File: config.mk
export PLATFORM = asap7
export DESIGN_NAME = axil_uart_sequencer_flat
export DESIGN_NICKNAME = d
export VERILOG_FILES = /design/src/rtl/axil_uart_sequencer_if.sv /design/src/rtl/axil_uart_sequencer.sv /design/src/flat_wrapper.sv
export SDC_FILE = /design/constraint.sdc
export NUM_CORES = 1
export LEC_CHECK = 0
export BUFFER_PORTS_ARGS = -buffer_cell BUFx3_ASAP7_75t_R
export CORE_ASPECT_RATIO = 0.6
export CORE_MARGIN = 1.5
export CORE_UTILIZATION = 40
export CORNER = WC
export CTS_BUF_LIST = BUFx4_ASAP7_75t_R
export CTS_CLUSTER_SIZE = 24
export DETAILED_ROUTE_END_ITERATION = 6
export PLACE_DENSITY = 0.78
export SLEW_MARGIN = 25
export SYNTH_ARGS = -nofsm -noshare
export SYNTH_HDL_FRONTEND = slang
export SYNTH_SLANG_ARGS = --single-unit
File: constraint.sdc
# times in ps, capacitances in fF
create_clock -name S_AXI_ACLK -period 950 [get_ports S_AXI_ACLK]
set_input_delay 47.5 -clock S_AXI_ACLK [delete_from_list [all_inputs] [get_ports S_AXI_ACLK]]
set_output_delay 47.5 -clock S_AXI_ACLK [all_outputs]
set_load 5 [all_outputs]
File: src/rtl/axil_uart_sequencer_if.sv
// AXI4-Lite bundle between the UART sequencer (master) and the UART register slave.
interface axil_uart_sequencer_if #(
  parameter int C_S_AXI_ADDR_WIDTH = 4,
  parameter int C_S_AXI_DATA_WIDTH = 32
);
  logic [C_S_AXI_ADDR_WIDTH-1:0]     M_AXI_AWADDR;
  logic                              M_AXI_AWVALID;
  logic                              M_AXI_AWREADY;
  logic [C_S_AXI_DATA_WIDTH-1:0]     M_AXI_WDATA;
  logic [C_S_AXI_DATA_WIDTH/8-1:0]   M_AXI_WSTB;
  logic                              M_AXI_WVALID;
  logic                              M_AXI_WREADY;
  logic [1:0]                        M_AXI_BRESP;
  logic                              M_AXI_BVALID;
  logic                              M_AXI_BREADY;
  logic [C_S_AXI_ADDR_WIDTH-1:0]     M_AXI_ARADDR;
  logic                              M_AXI_ARVALID;
  logic                              M_AXI_ARREADY;
  logic [C_S_AXI_DATA_WIDTH-1:0]     M_AXI_RDATA;
  logic [1:0]                        M_AXI_RRESP;
  logic                              M_AXI_RVALID;
  logic                              M_AXI_RREADY;

  modport master (
    output M_AXI_AWADDR, M_AXI_AWVALID, M_AXI_WDATA, M_AXI_WSTB, M_AXI_WVALID,
           M_AXI_BREADY, M_AXI_ARADDR, M_AXI_ARVALID, M_AXI_RREADY,
    input  M_AXI_AWREADY, M_AXI_WREADY, M_AXI_BRESP, M_AXI_BVALID,
           M_AXI_ARREADY, M_AXI_RDATA, M_AXI_RRESP, M_AXI_RVALID
  );

  modport slave (
    input  M_AXI_AWADDR, M_AXI_AWVALID, M_AXI_WDATA, M_AXI_WSTB, M_AXI_WVALID,
           M_AXI_BREADY, M_AXI_ARADDR, M_AXI_ARVALID, M_AXI_RREADY,
    output M_AXI_AWREADY, M_AXI_WREADY, M_AXI_BRESP, M_AXI_BVALID,
           M_AXI_ARREADY, M_AXI_RDATA, M_AXI_RRESP, M_AXI_RVALID
  );
endinterface

File: src/rtl/axil_uart_sequencer.sv
// AXI4-Lite master that initialises the UART, polls STAT and pushes a 1-entry TX hold into the TX FIFO.
// Define UART_SEQ_RX_EN to also drain the RX FIFO onto rx_data/rx_valid.
module axil_uart_sequencer #(
  parameter int C_S_AXI_ADDR_WIDTH = 4,
  parameter int C_S_AXI_DATA_WIDTH = 32,
  parameter int POLL_GAP = 16,
  parameter logic [C_S_AXI_ADDR_WIDTH-1:0] ADDR_RX   = 4'h0,
  parameter logic [C_S_AXI_ADDR_WIDTH-1:0] ADDR_TX   = 4'h4,
  parameter logic [C_S_AXI_ADDR_WIDTH-1:0] ADDR_STAT = 4'h8,
  parameter logic [C_S_AXI_ADDR_WIDTH-1:0] ADDR_CTRL = 4'hC
) (
  input  logic                  S_AXI_ACLK,
  input  logic                  S_AXI_ARESETN,
  input  logic [7:0]            tx_data,
  input  logic                  tx_valid,
  output logic                  tx_ready,
  output logic [7:0]            rx_data,
  output logic                  rx_valid,
  input  logic                  rx_ready,
  output logic                  err,
  axil_uart_sequencer_if.master m_axi
);
  localparam int AW = C_S_AXI_ADDR_WIDTH;
  localparam int DW = C_S_AXI_DATA_WIDTH;
  localparam logic [7:0]    GAP_RELOAD    = 8'(POLL_GAP);
  localparam logic [DW-1:0] CTRL_FIFO_RST = DW'(3);
`ifdef UART_SEQ_RX_EN
  localparam logic RX_EN = 1'b1;
`else
  localparam logic RX_EN = 1'b0;
`endif

  typedef enum logic [2:0] {
    S_INIT, S_IDLE, S_POLL, S_DECIDE, S_TXW
`ifdef UART_SEQ_RX_EN
    , S_RXR
`endif
  } state_t;

  state_t        r_state, w_state_nxt;
  logic          r_busy, w_busy_nxt;
  logic          r_awvalid, w_awvalid_nxt;
  logic          r_wvalid, w_wvalid_nxt;
  logic          r_bready, w_bready_nxt;
  logic          r_arvalid, w_arvalid_nxt;
  logic          r_rready, w_rready_nxt;
  logic [AW-1:0] r_awaddr, w_awaddr_nxt;
  logic [AW-1:0] r_araddr, w_araddr_nxt;
  logic [DW-1:0] r_wdata, w_wdata_nxt;
  logic [7:0]    r_hold, w_hold_nxt;
  logic          r_hold_full, w_hold_full_nxt;
  logic          r_tx_ready, w_tx_ready_nxt;
  logic [7:0]    r_gap, w_gap_nxt;
  logic [7:0]    r_stat, w_stat_nxt;
  logic          r_err, w_err_nxt;
`ifdef UART_SEQ_RX_EN
  logic [7:0]    r_rx_data, w_rx_data_nxt;
  logic          r_rx_valid, w_rx_valid_nxt;
`endif

  logic          w_issue_wr, w_issue_rd;
  logic [AW-1:0] w_req_addr;
  logic [DW-1:0] w_req_data;
  logic          w_aw_hs, w_w_hs, w_b_hs, w_ar_hs, w_r_hs;
  logic          w_poll_en;

  assign w_aw_hs   = r_awvalid && m_axi.M_AXI_AWREADY;
  assign w_w_hs    = r_wvalid  && m_axi.M_AXI_WREADY;
  assign w_b_hs    = r_bready  && m_axi.M_AXI_BVALID;
  assign w_ar_hs   = r_arvalid && m_axi.M_AXI_ARREADY;
  assign w_r_hs    = r_rready  && m_axi.M_AXI_RVALID;
  // Without an RX path there is nothing to poll for until a byte is held.
  assign w_poll_en = r_hold_full || RX_EN;

  always_comb begin
    w_state_nxt     = r_state;
    w_busy_nxt      = r_busy;
    w_awvalid_nxt   = r_awvalid;
    w_wvalid_nxt    = r_wvalid;
    w_bready_nxt    = r_bready;
    w_arvalid_nxt   = r_arvalid;
    w_rready_nxt    = r_rready;
    w_awaddr_nxt    = r_awaddr;
    w_araddr_nxt    = r_araddr;
    w_wdata_nxt     = r_wdata;
    w_hold_nxt      = r_hold;
    w_hold_full_nxt = r_hold_full;
    w_gap_nxt       = r_gap;
    w_stat_nxt      = r_stat;
    w_err_nxt       = r_err;
    w_issue_wr      = 1'b0;
    w_issue_rd      = 1'b0;
    w_req_addr      = '0;
    w_req_data      = '0;
`ifdef UART_SEQ_RX_EN
    w_rx_data_nxt   = r_rx_data;
    w_rx_valid_nxt  = r_rx_valid;
    if (r_rx_valid && rx_ready) w_rx_valid_nxt = 1'b0;
`endif

    case (r_state)
      S_INIT: begin
        if (!r_busy) begin
          w_issue_wr = 1'b1;
          w_req_addr = ADDR_CTRL;
          w_req_data = CTRL_FIFO_RST;
        end else if (w_b_hs) begin
          w_state_nxt = S_IDLE;
        end
      end
      S_IDLE: begin
        if (!w_poll_en)       w_gap_nxt = GAP_RELOAD;
        else if (r_gap == '0) w_state_nxt = S_POLL;
        else                  w_gap_nxt = r_gap - 8'd1;
      end
      S_POLL: begin
        if (!r_busy) begin
          w_issue_rd = 1'b1;
          w_req_addr = ADDR_STAT;
        end else if (w_r_hs) begin
          w_stat_nxt  = m_axi.M_AXI_RDATA[7:0];
          w_state_nxt = S_DECIDE;
        end
      end
      S_DECIDE: begin
        if (r_hold_full && !r_stat[3]) begin
          w_state_nxt = S_TXW;
`ifdef UART_SEQ_RX_EN
        end else if (r_stat[0] && !r_rx_valid) begin
          w_state_nxt = S_RXR;
`endif
        end else begin
          w_gap_nxt   = GAP_RELOAD;
          w_state_nxt = S_IDLE;
        end
      end
      S_TXW: begin
        if (!r_busy) begin
          w_issue_wr = 1'b1;
          w_req_addr = ADDR_TX;
          w_req_data = {{(DW-8){1'b0}}, r_hold};
        end else if (w_b_hs) begin
          // An errored write still retires the byte; err records the loss.
          w_hold_full_nxt = 1'b0;
          w_state_nxt     = S_POLL;
        end
      end
`ifdef UART_SEQ_RX_EN
      S_RXR: begin
        if (!r_busy) begin
          w_issue_rd = 1'b1;
          w_req_addr = ADDR_RX;
        end else if (w_r_hs) begin
          if (m_axi.M_AXI_RRESP == 2'b00) begin
            w_rx_data_nxt  = m_axi.M_AXI_RDATA[7:0];
            w_rx_valid_nxt = 1'b1;
          end
          w_state_nxt = S_POLL;
        end
      end
`endif
      default: w_state_nxt = S_INIT;
    endcase

    if (w_aw_hs) w_awvalid_nxt = 1'b0;
    if (w_w_hs)  w_wvalid_nxt  = 1'b0;
    if (w_b_hs) begin
      w_bready_nxt = 1'b0;
      w_busy_nxt   = 1'b0;
      if (m_axi.M_AXI_BRESP != 2'b00) w_err_nxt = 1'b1;
    end
    if (w_ar_hs) begin
      w_arvalid_nxt = 1'b0;
      w_rready_nxt  = 1'b1;
    end
    if (w_r_hs) begin
      w_rready_nxt = 1'b0;
      w_busy_nxt   = 1'b0;
      if (m_axi.M_AXI_RRESP != 2'b00) w_err_nxt = 1'b1;
    end
    if (w_issue_wr) begin
      w_awvalid_nxt = 1'b1;
      w_wvalid_nxt  = 1'b1;
      w_bready_nxt  = 1'b1;
      w_awaddr_nxt  = w_req_addr;
      w_wdata_nxt   = w_req_data;
      w_busy_nxt    = 1'b1;
    end
    if (w_issue_rd) begin
      w_arvalid_nxt = 1'b1;
      w_araddr_nxt  = w_req_addr;
      w_busy_nxt    = 1'b1;
    end

    // Accept wins over a same-cycle retire so a new byte is never dropped.
    if (tx_valid && r_tx_ready) begin
      w_hold_nxt      = tx_data;
      w_hold_full_nxt = 1'b1;
    end
    w_tx_ready_nxt = !w_hold_full_nxt;
  end

  always_ff @(posedge S_AXI_ACLK) begin
    if (!S_AXI_ARESETN) begin
      r_state     <= S_INIT;
      r_busy      <= 1'b0;
      r_awvalid   <= 1'b0;
      r_wvalid    <= 1'b0;
      r_bready    <= 1'b0;
      r_arvalid   <= 1'b0;
      r_rready    <= 1'b0;
      r_awaddr    <= '0;
      r_araddr    <= '0;
      r_wdata     <= '0;
      r_hold      <= '0;
      r_hold_full <= 1'b0;
      r_tx_ready  <= 1'b0;
      r_gap       <= GAP_RELOAD;
      r_stat      <= '0;
      r_err       <= 1'b0;
`ifdef UART_SEQ_RX_EN
      r_rx_data   <= '0;
      r_rx_valid  <= 1'b0;
`endif
    end else begin
      r_state     <= w_state_nxt;
      r_busy      <= w_busy_nxt;
      r_awvalid   <= w_awvalid_nxt;
      r_wvalid    <= w_wvalid_nxt;
      r_bready    <= w_bready_nxt;
      r_arvalid   <= w_arvalid_nxt;
      r_rready    <= w_rready_nxt;
      r_awaddr    <= w_awaddr_nxt;
      r_araddr    <= w_araddr_nxt;
      r_wdata     <= w_wdata_nxt;
      r_hold      <= w_hold_nxt;
      r_hold_full <= w_hold_full_nxt;
      r_tx_ready  <= w_tx_ready_nxt;
      r_gap       <= w_gap_nxt;
      r_stat      <= w_stat_nxt;
      r_err       <= w_err_nxt;
`ifdef UART_SEQ_RX_EN
      r_rx_data   <= w_rx_data_nxt;
      r_rx_valid  <= w_rx_valid_nxt;
`endif
    end
  end

  assign tx_ready            = r_tx_ready;
  assign err                 = r_err;
`ifdef UART_SEQ_RX_EN
  assign rx_data             = r_rx_data;
  assign rx_valid            = r_rx_valid;
`else
  assign rx_data             = '0;
  assign rx_valid            = 1'b0;
`endif
  assign m_axi.M_AXI_AWADDR  = r_awaddr;
  assign m_axi.M_AXI_AWVALID = r_awvalid;
  assign m_axi.M_AXI_WDATA   = r_wdata;
  assign m_axi.M_AXI_WSTB    = '1;
  assign m_axi.M_AXI_WVALID  = r_wvalid;
  assign m_axi.M_AXI_BREADY  = r_bready;
  assign m_axi.M_AXI_ARADDR  = r_araddr;
  assign m_axi.M_AXI_ARVALID = r_arvalid;
  assign m_axi.M_AXI_RREADY  = r_rready;
endmodule

File: src/flat_wrapper.sv
// flat-port wrapper written by rule: the top's interface ports become plain ports
module axil_uart_sequencer_flat 
#(
  parameter int C_S_AXI_ADDR_WIDTH = 4,
  parameter int C_S_AXI_DATA_WIDTH = 32,
  parameter int POLL_GAP = 16,
  parameter logic [C_S_AXI_ADDR_WIDTH-1:0] ADDR_RX   = 4'h0,
  parameter logic [C_S_AXI_ADDR_WIDTH-1:0] ADDR_TX   = 4'h4,
  parameter logic [C_S_AXI_ADDR_WIDTH-1:0] ADDR_STAT = 4'h8,
  parameter logic [C_S_AXI_ADDR_WIDTH-1:0] ADDR_CTRL = 4'hC
)
  (S_AXI_ACLK, S_AXI_ARESETN, tx_data, tx_valid, tx_ready, rx_data, rx_valid, rx_ready, err, m_axi_M_AXI_AWADDR, m_axi_M_AXI_AWVALID, m_axi_M_AXI_WDATA, m_axi_M_AXI_WSTB, m_axi_M_AXI_WVALID, m_axi_M_AXI_BREADY, m_axi_M_AXI_ARADDR, m_axi_M_AXI_ARVALID, m_axi_M_AXI_RREADY, m_axi_M_AXI_AWREADY, m_axi_M_AXI_WREADY, m_axi_M_AXI_BRESP, m_axi_M_AXI_BVALID, m_axi_M_AXI_ARREADY, m_axi_M_AXI_RDATA, m_axi_M_AXI_RRESP, m_axi_M_AXI_RVALID);
  axil_uart_sequencer_if #(.C_S_AXI_ADDR_WIDTH(C_S_AXI_ADDR_WIDTH), .C_S_AXI_DATA_WIDTH(C_S_AXI_DATA_WIDTH)) m_axi_i ();
  input  logic S_AXI_ACLK;
  input  logic S_AXI_ARESETN;
  input  logic [7:0] tx_data;
  input  logic tx_valid;
  output logic tx_ready;
  output logic [7:0] rx_data;
  output logic rx_valid;
  input  logic rx_ready;
  output logic err;
  output wire logic [$bits(m_axi_i.M_AXI_AWADDR)-1:0] m_axi_M_AXI_AWADDR;
  output wire logic [$bits(m_axi_i.M_AXI_AWVALID)-1:0] m_axi_M_AXI_AWVALID;
  output wire logic [$bits(m_axi_i.M_AXI_WDATA)-1:0] m_axi_M_AXI_WDATA;
  output wire logic [$bits(m_axi_i.M_AXI_WSTB)-1:0] m_axi_M_AXI_WSTB;
  output wire logic [$bits(m_axi_i.M_AXI_WVALID)-1:0] m_axi_M_AXI_WVALID;
  output wire logic [$bits(m_axi_i.M_AXI_BREADY)-1:0] m_axi_M_AXI_BREADY;
  output wire logic [$bits(m_axi_i.M_AXI_ARADDR)-1:0] m_axi_M_AXI_ARADDR;
  output wire logic [$bits(m_axi_i.M_AXI_ARVALID)-1:0] m_axi_M_AXI_ARVALID;
  output wire logic [$bits(m_axi_i.M_AXI_RREADY)-1:0] m_axi_M_AXI_RREADY;
  input wire logic [$bits(m_axi_i.M_AXI_AWREADY)-1:0] m_axi_M_AXI_AWREADY;
  input wire logic [$bits(m_axi_i.M_AXI_WREADY)-1:0] m_axi_M_AXI_WREADY;
  input wire logic [$bits(m_axi_i.M_AXI_BRESP)-1:0] m_axi_M_AXI_BRESP;
  input wire logic [$bits(m_axi_i.M_AXI_BVALID)-1:0] m_axi_M_AXI_BVALID;
  input wire logic [$bits(m_axi_i.M_AXI_ARREADY)-1:0] m_axi_M_AXI_ARREADY;
  input wire logic [$bits(m_axi_i.M_AXI_RDATA)-1:0] m_axi_M_AXI_RDATA;
  input wire logic [$bits(m_axi_i.M_AXI_RRESP)-1:0] m_axi_M_AXI_RRESP;
  input wire logic [$bits(m_axi_i.M_AXI_RVALID)-1:0] m_axi_M_AXI_RVALID;
  assign m_axi_M_AXI_AWADDR = m_axi_i.M_AXI_AWADDR;
  assign m_axi_M_AXI_AWVALID = m_axi_i.M_AXI_AWVALID;
  assign m_axi_M_AXI_WDATA = m_axi_i.M_AXI_WDATA;
  assign m_axi_M_AXI_WSTB = m_axi_i.M_AXI_WSTB;
  assign m_axi_M_AXI_WVALID = m_axi_i.M_AXI_WVALID;
  assign m_axi_M_AXI_BREADY = m_axi_i.M_AXI_BREADY;
  assign m_axi_M_AXI_ARADDR = m_axi_i.M_AXI_ARADDR;
  assign m_axi_M_AXI_ARVALID = m_axi_i.M_AXI_ARVALID;
  assign m_axi_M_AXI_RREADY = m_axi_i.M_AXI_RREADY;
  assign m_axi_i.M_AXI_AWREADY = m_axi_M_AXI_AWREADY;
  assign m_axi_i.M_AXI_WREADY = m_axi_M_AXI_WREADY;
  assign m_axi_i.M_AXI_BRESP = m_axi_M_AXI_BRESP;
  assign m_axi_i.M_AXI_BVALID = m_axi_M_AXI_BVALID;
  assign m_axi_i.M_AXI_ARREADY = m_axi_M_AXI_ARREADY;
  assign m_axi_i.M_AXI_RDATA = m_axi_M_AXI_RDATA;
  assign m_axi_i.M_AXI_RRESP = m_axi_M_AXI_RRESP;
  assign m_axi_i.M_AXI_RVALID = m_axi_M_AXI_RVALID;
  axil_uart_sequencer #(.C_S_AXI_ADDR_WIDTH(C_S_AXI_ADDR_WIDTH), .C_S_AXI_DATA_WIDTH(C_S_AXI_DATA_WIDTH), .POLL_GAP(POLL_GAP), .ADDR_RX(ADDR_RX), .ADDR_TX(ADDR_TX), .ADDR_STAT(ADDR_STAT), .ADDR_CTRL(ADDR_CTRL)) u_core (.S_AXI_ACLK(S_AXI_ACLK), .S_AXI_ARESETN(S_AXI_ARESETN), .tx_data(tx_data), .tx_valid(tx_valid), .tx_ready(tx_ready), .rx_data(rx_data), .rx_valid(rx_valid), .rx_ready(rx_ready), .err(err), .m_axi(m_axi_i));
endmodule
Word level (Yosys, flattened, before mapping)
Index checks and enable logic that the tools add are counted.
- register bits: 72
- input bits: 53
- output and inout port bits: 60
- word-level logic and storage cells: 99
- $add $sub $neg: 1
- equal/unequal tests: 14
- multiplexer cells: 43
- bitwise logic cells: 1
- reduce and logical (&&, ||, !) cells: 24
- operator list (kind ; number):
    $pmux W32 S2 ; 1
    $mux W8 ; 4
    $mux W3 ; 10
    $mux W1 ; 22
    $ne A2 B1 Y1 const B ; 8
    $pmux W8 S2 ; 1
    $pmux W3 S5 ; 1
    $reduce_bool A2 Y1 ; 7
    $pmux W4 S3 ; 1
    $logic_not A8 Y1 ; 1
    $mux W4 ; 2
    $reduce_and A8 Y1 ; 1
    $sub A8 B1 Y8 const B ; 1
    $logic_and A1 B1 Y1 ; 7
    $eq A3 B2 Y1 const B ; 2
    $reduce_and A3 Y1 ; 2
    $reduce_bool A4 Y1 ; 1
    $reduce_or A2 Y1 ; 2
    $eq A3 B1 Y1 const B ; 1
    $eq A3 B3 Y1 const B ; 1
    $logic_not A3 Y1 ; 1
    $ne A3 B3 Y1 const B ; 1
    $logic_not A1 Y1 ; 2
    $mux W2 ; 1
    other kinds (2) ; 2

Depth between registers and ports, before layout
Gate-level depths: netlist of run 1.
- word-level depth: 6
- depth in mapped cells: 6

Least setup slack after synthesis of run 1
No wires, ideal clock.
- path kind: register to register
- start: register u_core.r_state[0]
- end: register u_core.r_gap[2]
- setup time: 27.3 ps
- arrival time: 329.6 ps
- required time: 922.7 ps
- slack: 593.1 ps
- cell stages (with the launch flop): 7
- buffers on the path: 2
- path through: DFFHQNx1 -> INVx1 -> AND4x1 -> BUFx3 -> AND3x1 -> AO32x1 -> BUFx3
- cells in the longest elaborated chain, start to end: 3
- elaborated cells between the ends (all ways): 7
- classes of those cells: eq/ne: 4; mux: 1; reduce/logical: 2
- RTL lines (element ; RTL line ; RTL):
    start, declared ; axil_uart_sequencer.sv:40 ; state_t r_state, w_state_nxt;
    start signal, assigned ; axil_uart_sequencer.sv:226 ; r_state <= w_state_nxt;
    $eq A3 B1 Y1 / $eq A3 B2 Y1 (equally long branches) ; axil_uart_sequencer.sv:101 ; case (r_state)
    $ne A3 B3 Y1 (no source line), or another cell as far along ; -- ;
    $reduce_and A3 Y1 (no source line) ; -- ;
    end signal, assigned ; axil_uart_sequencer.sv:239 ; r_gap <= w_gap_nxt;
    end, declared ; axil_uart_sequencer.sv:53 ; logic [7:0] r_gap, w_gap_nxt;
Several ways; a longest one is shown, not always the timed one.
A chain may end at the register's enable or synchronous reset.

Final worst setup path of run 1
- start: register u_core.r_state[2]
- end: register u_core.r_state[0]
- cells in the longest elaborated chain, start to end: 3
- elaborated cells between the ends (all ways): 15
- classes of those cells: eq/ne: 12; mux: 1; reduce/logical: 2
- RTL lines (element ; RTL line):
    $eq A3 B3 Y1, or another cell as far along ; axil_uart_sequencer.sv:101
    $ne A2 B1 Y1 (no source line) ; --
    $reduce_and A8 Y1 (no source line) ; --
Several ways; a longest one is shown, not always the timed one.

==> flow_summary_export.csv, run 1 <==
group,metric,value,unit
run_status,status,"completed",
synthesis,yosys_warnings,1,
routing,final_antenna_net_count,0,
clocking,clk_latency_worst_skew_pair,82,ps
grt,grt.busiest_layer,"M2",
routing,num_vias,2274,
grt,grtUsagem2,0.119,
critical_path,crit_arrival,473,ps
job,cap_violations,0,
cells_and_area,layout-drive-gt1-share,0.341,
critical_path,critical_path_type,"flip-flop to flip-flop",
floorplan,dieHeight,10.1,µm
worst_hold_path,type_of_the_worst_min_delay_path,"input port to flip-flop",
power_and_ir_drop,power_switching_share,0.319,
timing,grt_setup_unrepaired,"false",
critical_path,timing.critical_path.from,"u_core.r_state[2]$_SDFFE_PN0P_",
floorplan,die_width,14.8,µm
timing,slew_headroom,0.347,
critical_path,startpoint_type,"flip-flop",
critical_path,regToRegSetupSlack,556,ps
grt,gr-usage-m4,0.0314,
power_and_ir_drop,design_power_total,85.9,µW
synthesis,synth.yosys.seq_area_share,0.355,
critical_path,cpMaxStageDelayCell,"DFFHQNx1_ASAP7_75t_R",
routing,detail_route.first_pass.iterations,4,
cells_and_area,finalNetCount,357,
clocking,htreeDepth,2,
power_and_ir_drop,p_leak,448,nW
cells_and_area,final-seq-area,12.0,µm²
grt,grt_pass1_wl,1.01,mm
floorplan,start_util,0.422,
routing,drt-initial-drc-count,77,
critical_path,largest_fanout_on_the_critical_path,15,
timing,timing.final.crit_share,0.415,
cells_and_area,multi_input_combinational_cell_area,14.8,µm²
routing,wire_per_inst,1.84,µm
timing,worst_pin_slew,209,ps
clocking,clock_tree_from_tritoncts,"built",
critical_path,crit_path_end_kind,"flip-flop",
clocking,cts.sink_count,41,
routing,drcViolationCount,0,
power_and_ir_drop,clock_power_share,0.248,
timing,achievable_clock_frequency,2540,MHz
floorplan,fp.coreArea,79.8,µm²
synthesis,synth.lib_cells_used.distinct,37,
cells_and_area,area_delta_synth_final,7.06,%
timing,timing.final.crit_period,394,ps
routing,route.final.wire_length,654,µm
floorplan,die-area,150,µm²
cells_and_area,postLayoutCoreUtil,0.452,
critical_path,capturing_instance_or_port_of_the_critical_path,"u_core.r_state[0]$_SDFFE_PN0P_",
placed_design,numPortBuffers,39,
floorplan,io_pins,113,
synthesis,synth_seq_cells,41,
timing,skew,5.40,ps
clocking,cts-root-buf,"BUFx4_ASAP7_75t_R",
timing,final_critical_path_setup_slack,556,ps
power_and_ir_drop,seqPwrFrac,0.514,
routing,route.detailed.vias_per_inst,6.41,
critical_path,path_cells,"NAND2x1 > NOR2x1 > AO222x2 > OA211x2",
critical_path,delay_of_the_slowest_cell_on_the_worst_path,149,ps
power_and_ir_drop,power_density,2380,nW/µm²
clocking,ctsLongestPathBuffers,2,
timing,report.final.hold_viol_count,0,
synthesis,post_synth_inst_count,284,
critical_path,length_in_cells_of_the_worst_reg_to_reg_path,4,
clocking,worst_setup_hold_path_clk_slew,36,ps
cells_and_area,n_antenna_cell,0,
timing,finalSetupViolations,0,
power_and_ir_drop,netSwitchingPower,27.4,µW
placed_design,place.detailed.hpwl,506,µm
grt,grt.total_usage,0.0526,
cells_and_area,filler_cell_count,408,
placed_design,dp_worst_setup_slack,563,ps
critical_path,worstPathRequired,1030,ps
synthesis,cell_area_after_technology_mapping,33.7,µm²
grt,grt_use_m3,0.0873,
grt,aggregate_global_routing_overflow,0,
grt,grt_max_degree,36,
grt,first_global_vias,2062,
timing,worst_hold_margin,5.46,ps
power_and_ir_drop,p_int,58.0,µW
timing,final-max-slew-violation-count,0,
power_and_ir_drop,comb_power_share,0.238,
clocking,numCtsBuffers,5,
floorplan,placementRows,25,
critical_path,worst_r2r_endpoint,"u_core.r_state[0]$_SDFFE_PN0P_",
placed_design,gpl.final_weighted_congestion,0.507,
worst_hold_path,timing.hold.worst_path_depth,3,
synthesis,per_instance_average_area_after_synthesis,0.119,µm²
power_and_ir_drop,peakVddDrop,594,µV
critical_path,rr_startpoint,"u_core.r_state[2]$_SDFFE_PN0P_",
timing,totalNegativeSetupSlack,0,ps
power groups by stage:
stage,Sequential (mW),Combinational (mW),Clock [mW]
5_1_grt,0.0443,0.0213,0.0230
4_1_cts,0.0442,0.0203,0.0216
6_report,0.0442,0.0204,0.0213
3_5_place_dp,0.0458,0.0202,0
3_3_place_gp,0.0458,0.0198,0
2_1_floorplan,0.0456,0.0197,0
metrics by stage:
step | std cells | instance area (µm²)
2_1_floorplan | 323 | 35.4
3_3_place_gp | 344 | 35.0
3_5_place_dp | 346 | 35.3
4_1_cts | 354 | 36.0
5_1_grt | 355 | 36.1
6_report | 355 | 36.1
routing by layer:
| metal | wire length, µm | share of wire |
|---|---|---|
| M4 | 75 | 0.11 |
| M3 | 265 | 0.41 |
| M7 | 0 | 0 |
| M6 | 0 | 0 |
| M5 | 43 | 0.066 |
| M2 | 271 | 0.41 |
worst min path at each step:
stage,start,endpoint,slack (ps)
6_report,m_axi_M_AXI_AWREADY,u_core.m_axi.M_AXI_AWVALID$_SDFFE_PN0P_,5
5_1_grt,m_axi_M_AXI_AWREADY,u_core.m_axi.M_AXI_AWVALID$_SDFFE_PN0P_,1
4_1_cts,m_axi_M_AXI_WREADY,u_core.m_axi.M_AXI_WVALID$_SDFFE_PN0P_,3
3_5_place_dp,u_core.m_axi.M_AXI_ARADDR[2]$_SDFFE_PN0P_,u_core.m_axi.M_AXI_ARADDR[2]$_SDFFE_PN0P_,82
3_3_place_gp,u_core.m_axi.M_AXI_ARADDR[2]$_SDFFE_PN0P_,u_core.m_axi.M_AXI_ARADDR[2]$_SDFFE_PN0P_,79
2_1_floorplan,m_axi_M_AXI_ARREADY,u_core.m_axi.M_AXI_ARVALID$_SDFFE_PN0P_,73
synthesized netlist by cell type, drive strengths merged:
cell type | count | area, µm²
AND3 | 10 | 0.875
AO211 | 1 | 0.233
AO222 | 1 | 0.175
INV | 35 | 1.59
AND5 | 2 | 0.233
AO221 | 4 | 0.583
NAND2 | 19 | 1.66
NAND3 | 1 | 0.160
AO32 | 3 | 0.365
TIEHI | 1 | 0.0437
AND4 | 9 | 0.962
AOI221 | 1 | 0.204
NOR3 | 1 | 0.160
AO21 | 6 | 0.525
DFFHQN | 41 | 12.0
AOI22 | 1 | 0.146
AOI21 | 9 | 1.05
NOR2 | 9 | 0.787
TIELO | 1 | 0.0437
OR3 | 13 | 1.14
OA21 | 11 | 1.12
OA31 | 4 | 0.875
XNOR2 | 1 | 0.160
OR5 | 1 | 0.117
OA211 | 16 | 1.87
OR2 | 7 | 0.612
OAI21 | 1 | 0.117
BUF | 68 | 5.25
AND2 | 7 | 0.671
placed cells by master, fill, tap and decap left out, types with 7 or more instances in the layout:
master	count
BUFx3_ASAP7_75t_R	39
OR3x1_ASAP7_75t_R	13
OR2x2_ASAP7_75t_R	7
TIELOx1_ASAP7_75t_R	37
DFFHQNx1_ASAP7_75t_R	41
AND3x1_ASAP7_75t_R	10
NOR2x1_ASAP7_75t_R	9
NAND2x1_ASAP7_75t_R	19
OA21x2_ASAP7_75t_R	11
OA211x2_ASAP7_75t_R	16
INVx1_ASAP7_75t_R	33
AOI21x1_ASAP7_75t_R	9
critical path, delay by kind of cell (launching register included):
family	cells	cell delay [ps]
AND/OR/NAND/NOR	2	106
flip-flops	1	149
AO/OA/AOI/OAI	2	136
registers in the layout, summed over array words and instances (netlist names):
register                    cells
u_core.m_axi.M_AXI_WDATA        8
u_core.m_axi.M_AXI_AWVALID      1
u_core.m_axi.M_AXI_AWADDR       2
u_core.m_axi.M_AXI_RREADY       1
u_core.err                      1
u_core.m_axi.M_AXI_BREADY       1
u_core.tx_ready                 1
u_core.m_axi.M_AXI_ARADDR       2
u_core.r_hold_full              1
u_core.r_stat                   1
u_core.r_gap                    8
u_core.m_axi.M_AXI_ARVALID      1
u_core.r_hold                   8
u_core.m_axi.M_AXI_WVALID       1
u_core.r_busy                   1
u_core.r_state                  3
what timing repair did:
item / 4_1_cts / 5_1_grt
resized for setup: 0 / 0
hold buffers: 0 / 1
endpoints found under the hold margin: 0 / 1
setup buffers: 0 / 0
cell families after synthesis:
| group | synth area share |
|---|---|
| AND/OR/NAND/NOR | 0.219 |
| flip-flops | 0.355 |
| other | 0.00260 |
| buffers and inverters | 0.203 |
| XOR/XNOR | 0.00476 |
| AO/OA/AOI/OAI | 0.216 |
layout make-up:
cell class	count	area share
Sequential cell	41	0.332
Tap cell	50	0.0404
Inverter	35	0.0441
Clock buffer	5	0.0142
Clock inverter	3	0.00485
Tie cell	41	0.0497
Timing Repair Buffer	42	0.105
Multi-Input combinational cell	138	0.410
Power figures use the tool's default switching activity.
==> inputs of run 2 (changes only) <==
Settings changed: ABC_AREA set to 1.
Clock period 950 ps to 397 ps, I/O delays scaled along.
==> run 2 against run 1 <==
- worst setup slack got worse by 530 ps
- global-route usage fell by 0.11 points
- sequential power rose by 140%
- critical endpoint is now u_core.r_gap[4]$_SDFFE_PN1P_
- largest power group unchanged
==> flow_summary_export.csv, run 2 <==
group,metric,value,unit
job,cap_violations,0,
grt,grt_max_degree,29,
clocking,clock_tree_from_tritoncts,"built",
routing,drt-initial-drc-count,58,
placed_design,place.detailed.hpwl,466,µm
timing,finalSetupViolations,0,
timing,timing.final.crit_period,372,ps
critical_path,worstPathRequired,459,ps
routing,detailroute.wirelength.m3,236,µm
clocking,clk_latency_worst_skew_pair,82,ps
critical_path,critical_path_type,"flip-flop to flip-flop",
placed_design,numPortBuffers,39,
synthesis,synth_async_sr_flop_share,0,
synthesis,synth-simple-area-share,0.226,
synthesis,synth_seq_cells,41,
clocking,post_cts.resized_instances,0,
worst_hold_path,timing.hold.worst_endpoint,"u_core.m_axi.M_AXI_BREADY$_SDFFE_PN0P_",
cells_and_area,layout-drive-gt1-share,0.368,
timing,worst_pin_slew,136,ps
synthesis,yosys_warnings,1,
cells_and_area,finalNetCount,386,
timing,skew,5.99,ps
grt,grt_pass1_wl,963,µm
routing,m2_length,240,µm
timing,final-max-slew-violation-count,0,
floorplan,die-area,146,µm²
cells_and_area,n_antenna_cell,0,
floorplan,placementRows,25,
worst_hold_path,type_of_the_worst_min_delay_path,"input port to flip-flop",
power_and_ir_drop,peakVddDrop,1600,µV
clocking,numCtsBuffers,5,
cells_and_area,filler_cell_count,391,
critical_path,regToRegSetupSlack,25,ps
power_and_ir_drop,netSwitchingPower,72.3,µW
floorplan,start_util,0.416,
routing,route.m4.wl,68,µm
grt,aggregate_global_routing_overflow,0,
synthesis,leading_post_synthesis_cells_by_cell_area,"DFFHQNx1_ASAP7_75t_R 37%, BUFx2_ASAP7_75t_R 13%, NAND2x1_ASAP7_75t_R 7.8%, AOI21x1_ASAP7_75t_R 5.7%, INVx1_ASAP7_75t_R 4.7%",
placed_design,dp_worst_setup_slack,24.9,ps
timing,timing.final.crit_share,0.937,
routing,detail_route.first_pass.iterations,2,
timing,totalNegativeSetupSlack,0,ps
synthesis,synth.lib_cells_used.distinct,27,
grt,grt.busiest_layer,"M2",
clocking,cts-root-buf,"BUFx4_ASAP7_75t_R",
power_and_ir_drop,power_density,5760,nW/µm²
cells_and_area,multi_input_combinational_cell_area,14.5,µm²
timing,report.final.hold_viol_count,0,
power_and_ir_drop,clock_power_share,0.250,
grt,grt_use_m3,0.0843,
critical_path,rr_startpoint,"u_core.r_state[0]$_SDFFE_PN0P_",
synthesis,post_synth_inst_count,275,
grt,grt.total_usage,0.0515,
grt,grtUsagem2,0.116,
power_and_ir_drop,p_int,146,µW
routing,route.detailed.vias_per_inst,5.67,
routing,wire_per_inst,1.53,µm
clocking,ctsHoldBuffers,20,
run_status,status,"completed",
floorplan,die_width,14.7,µm
power_and_ir_drop,p_leak,470,nW
critical_path,startpoint_type,"flip-flop",
synthesis,yosys.area.top_type,"DFFHQNx1_ASAP7_75t_R",
grt,gr-usage-m4,0.0327,
timing,slew_headroom,0.574,
floorplan,fp.coreArea,78.4,µm²
clocking,setup_repair_bufs_after_cts,0,
routing,route.final.wire_length,588,µm
clocking,cts.sink_count,41,
cells_and_area,mostFrequentLayoutCells,"41 x BUFx3_ASAP7_75t_R, 41 x DFFHQNx1_ASAP7_75t_R, 37 x TIELOx1_ASAP7_75t_R, 35 x INVx1_ASAP7_75t_R, 29 x NAND2x1_ASAP7_75t_R",
clocking,htreeDepth,2,
synthesis,yosys-top-cells-count,"56 x BUFx2_ASAP7_75t_R, 41 x DFFHQNx1_ASAP7_75t_R, 35 x INVx1_ASAP7_75t_R",
routing,drcViolationCount,0,
critical_path,length_in_cells_of_the_worst_reg_to_reg_path,6,
grt,first_global_vias,2068,
worst_hold_path,startpoint_of_the_lowest_slack_hold_path,"m_axi_M_AXI_BVALID",
synthesis,synth_xor_xnor_area_share,0.00492,
synthesis,yosysMostFrequentCell,"BUFx2_ASAP7_75t_R",
floorplan,dieHeight,9.99,µm
power_and_ir_drop,power_switching_share,0.331,
critical_path,crit_arrival,434,ps
synthesis,synth_compound_gate_area_share,0.214,
critical_path,largest_fanout_on_the_critical_path,8,
power_and_ir_drop,comb_power_share,0.259,
synthesis,per_instance_average_area_after_synthesis,0.118,µm²
worst_hold_path,timing.hold.worst_path_depth,4,
critical_path,crit_path_end_kind,"flip-flop",
critical_path,worst_r2r_endpoint,"u_core.r_gap[4]$_SDFFE_PN1P_",
cells_and_area,final-seq-area,12.0,µm²
routing,final_antenna_net_count,0,
power_and_ir_drop,design_power_total,219,µW
synthesis,cell_area_after_technology_mapping,32.6,µm²
cells_and_area,area_delta_synth_final,16.5,%
placed_design,gpl.final_weighted_congestion,0.517,
synthesis,synth.yosys.seq_area_share,0.367,
timing,grt_setup_unrepaired,"false",
synthesis,largest_family_of_logic_cells_by_synthesized_area,"simple AND/OR/NAND/NOR gates",
clocking,worst_setup_hold_path_clk_slew,36,ps
timing,final_critical_path_setup_slack,25.0,ps
routing,num_vias,2178,
synthesis,synth_fa_ha_area_frac,0,
timing,achievable_clock_frequency,2690,MHz
clocking,ctsLongestPathBuffers,2,
floorplan,io_pins,113,
synthesis,synth_ff_type,"DFFHQNx1_ASAP7_75t_R",
synthesis,synth_largest_type_area_fraction,0.367,
power_and_ir_drop,seqPwrFrac,0.492,
-- run 2: cells by family after synthesis --
logic type             after synthesis
AO/OA/AOI/OAI                       58
XOR/XNOR                             1
buffers and inverters               98
AND/OR/NAND/NOR                     75
other                                2
flip-flops                          41
-- run 2: how the worst max path moves through the flow --
stage,from,end,slack (ps),cells past startpoint
after global routing,u_core.r_state[0]$_SDFFE_PN0P_,u_core.r_gap[4]$_SDFFE_PN1P_,11,6
final,u_core.r_state[0]$_SDFFE_PN0P_,u_core.r_gap[4]$_SDFFE_PN1P_,25,6
after CTS,u_core.r_state[0]$_SDFFE_PN0P_,u_core.r_gap[4]$_SDFFE_PN1P_,25,6
after floorplan,u_core.r_gap[0]$_SDFFE_PN0P_,u_core.r_gap[4]$_SDFFE_PN1P_,38,7
after global placement,u_core.r_state[0]$_SDFFE_PN0P_,u_core.r_gap[4]$_SDFFE_PN1P_,29,6
after detailed placement,u_core.r_state[0]$_SDFFE_PN0P_,u_core.r_gap[4]$_SDFFE_PN1P_,25,6
-- run 2: stage by stage --
step           instances  cell area [µm²]  hold slack, ps  utilization
3_5_place_dp         355             35.7            58.7        0.455
4_1_cts              383             37.9           0.192        0.483
6_report             384             38.0            4.11        0.484
3_3_place_gp         355             35.7            58.6        0.455
2_1_floorplan        314             34.3            30.0            -
5_1_grt              384             38.0            2.05        0.484
-- run 2: metal layers --
metal,part of all wire,vias to the layer above
M1,-,892
M2,0.41,1091
M3,0.40,135
M4,0.12,60
M5,0.073,0
M6,0,0
M7,0,-
-- run 2: critical path: stages, from the launching register on --
cell and delay (ps):
DFFHQNx1_ASAP7_75t_R 118, NOR2x2_ASAP7_75t_R 40, NAND2x1_ASAP7_75t_R 36, INVx2_ASAP7_75t_R 26, AOI21x1_ASAP7_75t_R 68, OAI21x1_ASAP7_75t_R 39, NAND2x2_ASAP7_75t_R 24
-- run 2: area by class of cell --
class	instances	share of cell area
clock inverters	2	0.00346
clock buffers	6	0.0161
multi-input cells	134	0.381
repair buffers	69	0.148
flip-flops and latches	41	0.315
inverters	41	0.0499
well taps	50	0.0384
tie cells	41	0.0473
-- run 2: power groups by stage --
| stage | clock, mW | sequential (mW) | combinational [mW] |
|---|---|---|---|
| CTS | 0.0549 | 0.108 | 0.0563 |
| global route | 0.0582 | 0.108 | 0.0594 |
| finish | 0.0546 | 0.107 | 0.0565 |
| global placement | 0 | 0.111 | 0.0533 |
| floorplan | 0 | 0.111 | 0.0493 |
| detailed placement | 0 | 0.111 | 0.0536 |
==> inputs of run 3 (changes only) <==
--- a/config.mk
+++ b/config.mk
@@ -16,4 +16,5 @@
 export DETAILED_ROUTE_END_ITERATION = 6
 export PLACE_DENSITY = 0.78
+export RECOVER_POWER = 50
 export SLEW_MARGIN = 25
 export SYNTH_ARGS = -nofsm -noshare
--- a/constraint.sdc
+++ b/constraint.sdc
@@ -3,3 +3,3 @@
 set_input_delay 19.85 -clock S_AXI_ACLK [delete_from_list [all_inputs] [get_ports S_AXI_ACLK]]
 set_output_delay 19.85 -clock S_AXI_ACLK [all_outputs]
-set_load 5 [all_outputs]
+set_load 0.5 [all_outputs]
==> run 3 against run 2 <==
- clock skew is essentially flat
- global-route usage is the same
- count of clock-buffer cells in the layout is the same
- register-to-register slack is essentially flat
- total power shrank 7.0%
- wire length grew 0.17%
- sequential share of layout area grew 0.24 points
- largest cell class unchanged
==> flow_summary_export.csv, run 3 (same netlist as run 2, synthesis figures left out) <==
group,metric,value,unit
routing,top_layer_reached_by_signal_wires,"M5",
timing,timing.final.crit_period,372,ps
routing,detail_route.first_pass.iterations,2,
clocking,clk_latency_worst_skew_pair,82,ps
routing,route.final.wire_length,589,µm
floorplan,placementRows,25,
cells_and_area,mostFrequentLayoutCells,"46 x BUFx2_ASAP7_75t_R, 41 x DFFHQNx1_ASAP7_75t_R, 37 x INVx1_ASAP7_75t_R, 37 x TIELOx1_ASAP7_75t_R, 29 x NAND2x1_ASAP7_75t_R",
routing,m2_length,243,µm
routing,final_antenna_net_count,0,
routing,num_vias,2178,
floorplan,dieHeight,9.99,µm
routing,drcViolationCount,0,
floorplan,die-area,146,µm²
critical_path,regToRegSetupSlack,25,ps
clocking,htreeDepth,2,
clocking,cts.sink_count,41,
critical_path,worstPathRequired,459,ps
timing,timing.final.crit_share,0.937,
clocking,post_cts.resized_instances,0,
grt,aggregate_global_routing_overflow,0,
routing,wire_per_inst,1.53,µm
run_status,status,"completed",
cells_and_area,final_area,37.7,µm²
placed_design,place.detailed.hpwl,466,µm
placed_design,numPortBuffers,39,
clocking,clock_tree_from_tritoncts,"built",
critical_path,crit_arrival,434,ps
grt,grt_pass1_wl,963,µm
routing,detailroute.wirelength.m3,237,µm
floorplan,die_width,14.7,µm
grt,grt_max_degree,29,
cells_and_area,postLayoutCoreUtil,0.481,
job,cap_violations,0,
grt,grt.total_usage,0.0515,
critical_path,critical_path_type,"flip-flop to flip-flop",
timing,worst_hold_margin,4.15,ps
clocking,worst_setup_hold_path_clk_slew,36,ps
critical_path,rr_startpoint,"u_core.r_state[0]$_SDFFE_PN0P_",
power_and_ir_drop,clock_power_share,0.268,
routing,route.m4.wl,64,µm
timing,totalNegativeSetupSlack,0,ps
critical_path,crit_path_end_kind,"flip-flop",
clocking,ctsLongestPathBuffers,2,
power_and_ir_drop,comb_power_share,0.203,
timing,achievable_clock_frequency,2690,MHz
worst_hold_path,timing.hold.worst_path_depth,4,
power_and_ir_drop,netSwitchingPower,58.2,µW
timing,finalSetupViolations,0,
cells_and_area,layout-drive-gt1-share,0.362,
cells_and_area,finalNetCount,386,
routing,drt-initial-drc-count,60,
timing,slew_headroom,0.573,
critical_path,length_in_cells_of_the_worst_reg_to_reg_path,6,
worst_hold_path,startpoint_of_the_lowest_slack_hold_path,"m_axi_M_AXI_BVALID",
power_and_ir_drop,peakVddDrop,1590,µV
clocking,numCtsBuffers,5,
timing,grt_setup_unrepaired,"false",
cells_and_area,filler_cell_count,402,
clocking,cts-root-buf,"BUFx4_ASAP7_75t_R",
power_and_ir_drop,p_int,145,µW
floorplan,fp.coreArea,78.4,µm²
worst_hold_path,type_of_the_worst_min_delay_path,"input port to flip-flop",
power_and_ir_drop,power_density,5400,nW/µm²
critical_path,startpoint_type,"flip-flop",
cells_and_area,n_antenna_cell,0,
clocking,setup_repair_bufs_after_cts,0,
placed_design,placedInstanceArea,35.7,µm²
worst_hold_path,timing.hold.worst_endpoint,"u_core.m_axi.M_AXI_BREADY$_SDFFE_PN0P_",
floorplan,start_util,0.416,
cells_and_area,layout_commonest_cell,"BUFx2_ASAP7_75t_R",
placed_design,gpl.final_weighted_congestion,0.517,
timing,skew,5.99,ps
power_and_ir_drop,p_leak,452,nW
cells_and_area,area_delta_synth_final,15.6,%
timing,final-max-slew-violation-count,0,
routing,route.detailed.vias_per_inst,5.67,
floorplan,io_pins,113,
timing,worst_pin_slew,137,ps
grt,first_global_vias,2068,
power_and_ir_drop,seqPwrFrac,0.528,
power_and_ir_drop,power_switching_share,0.286,
critical_path,worst_r2r_endpoint,"u_core.r_gap[4]$_SDFFE_PN1P_",
timing,report.final.hold_viol_count,0,
critical_path,largest_fanout_on_the_critical_path,8,
## run 3: routing by layer
| layer | vias up | track usage |
|---|---|---|
| M1 | 892 | - |
| M2 | 1092 | 0.116 |
| M3 | 134 | 0.0843 |
| M4 | 60 | 0.0327 |
| M5 | 0 | 0.0212 |
| M6 | 0 | 0 |
| M7 | - | 0 |
## run 3: what timing repair did
item / in CTS / in global routing
hold endpoints to repair: 17 / 1
setup endpoints to repair: 0 / 0
hold buffers: 20 / 1
## run 3: through the flow
step | power (mW) | setup slack [ps] | std cells
final | 0.203 | 25.1 | 384
after global routing | 0.210 | 10.6 | 384
after CTS | 0.205 | 25.2 | 383
after detailed placement | 0.151 | 24.9 | 355
after global placement | 0.150 | 28.8 | 355
after floorplan | 0.146 | 37.6 | 314
## run 3: worst max path at each step
stage | slack (ps) | startpoint | end
6_report | 25 | u_core.r_state[0]$_SDFFE_PN0P_ | u_core.r_gap[4]$_SDFFE_PN1P_
5_1_grt | 11 | u_core.r_state[0]$_SDFFE_PN0P_ | u_core.r_gap[4]$_SDFFE_PN1P_
4_1_cts | 25 | u_core.r_state[0]$_SDFFE_PN0P_ | u_core.r_gap[4]$_SDFFE_PN1P_
3_5_place_dp | 25 | u_core.r_state[0]$_SDFFE_PN0P_ | u_core.r_gap[4]$_SDFFE_PN1P_
3_3_place_gp | 29 | u_core.r_state[0]$_SDFFE_PN0P_ | u_core.r_gap[4]$_SDFFE_PN1P_
2_1_floorplan | 38 | u_core.r_gap[0]$_SDFFE_PN0P_ | u_core.r_gap[4]$_SDFFE_PN1P_
## run 3: power by group through the flow
stage                     Combinational (mW)  Sequential, mW  Clock (mW)
final                                 0.0414           0.107      0.0546
after global routing                  0.0442           0.108      0.0582
after CTS                             0.0421           0.108      0.0549
after detailed placement              0.0394           0.111           0
after global placement                0.0390           0.111           0
after floorplan                       0.0350           0.111           0
## run 3: worst max-delay path, cell delays in order (launching register included)
cell and delay [ps]:
DFFHQNx1_ASAP7_75t_R 118, NOR2x2_ASAP7_75t_R 40, NAND2x1_ASAP7_75t_R 36, INVx2_ASAP7_75t_R 26, AOI21x1_ASAP7_75t_R 68, OAI21x1_ASAP7_75t_R 39, NAND2x2_ASAP7_75t_R 24
## run 3: cell type report
type                            count  area [µm²]  area share
Clock buffer                        6       0.612      0.0163
Clock inverter                      2       0.131     0.00348
Inverter                           41        1.87      0.0496
Multi-Input combinational cell    134        14.5       0.384
Sequential cell                    41        12.0       0.317
Tap cell                           50        1.46      0.0387
Tie cell                           41        1.79      0.0476
Timing Repair Buffer               69        5.37       0.142
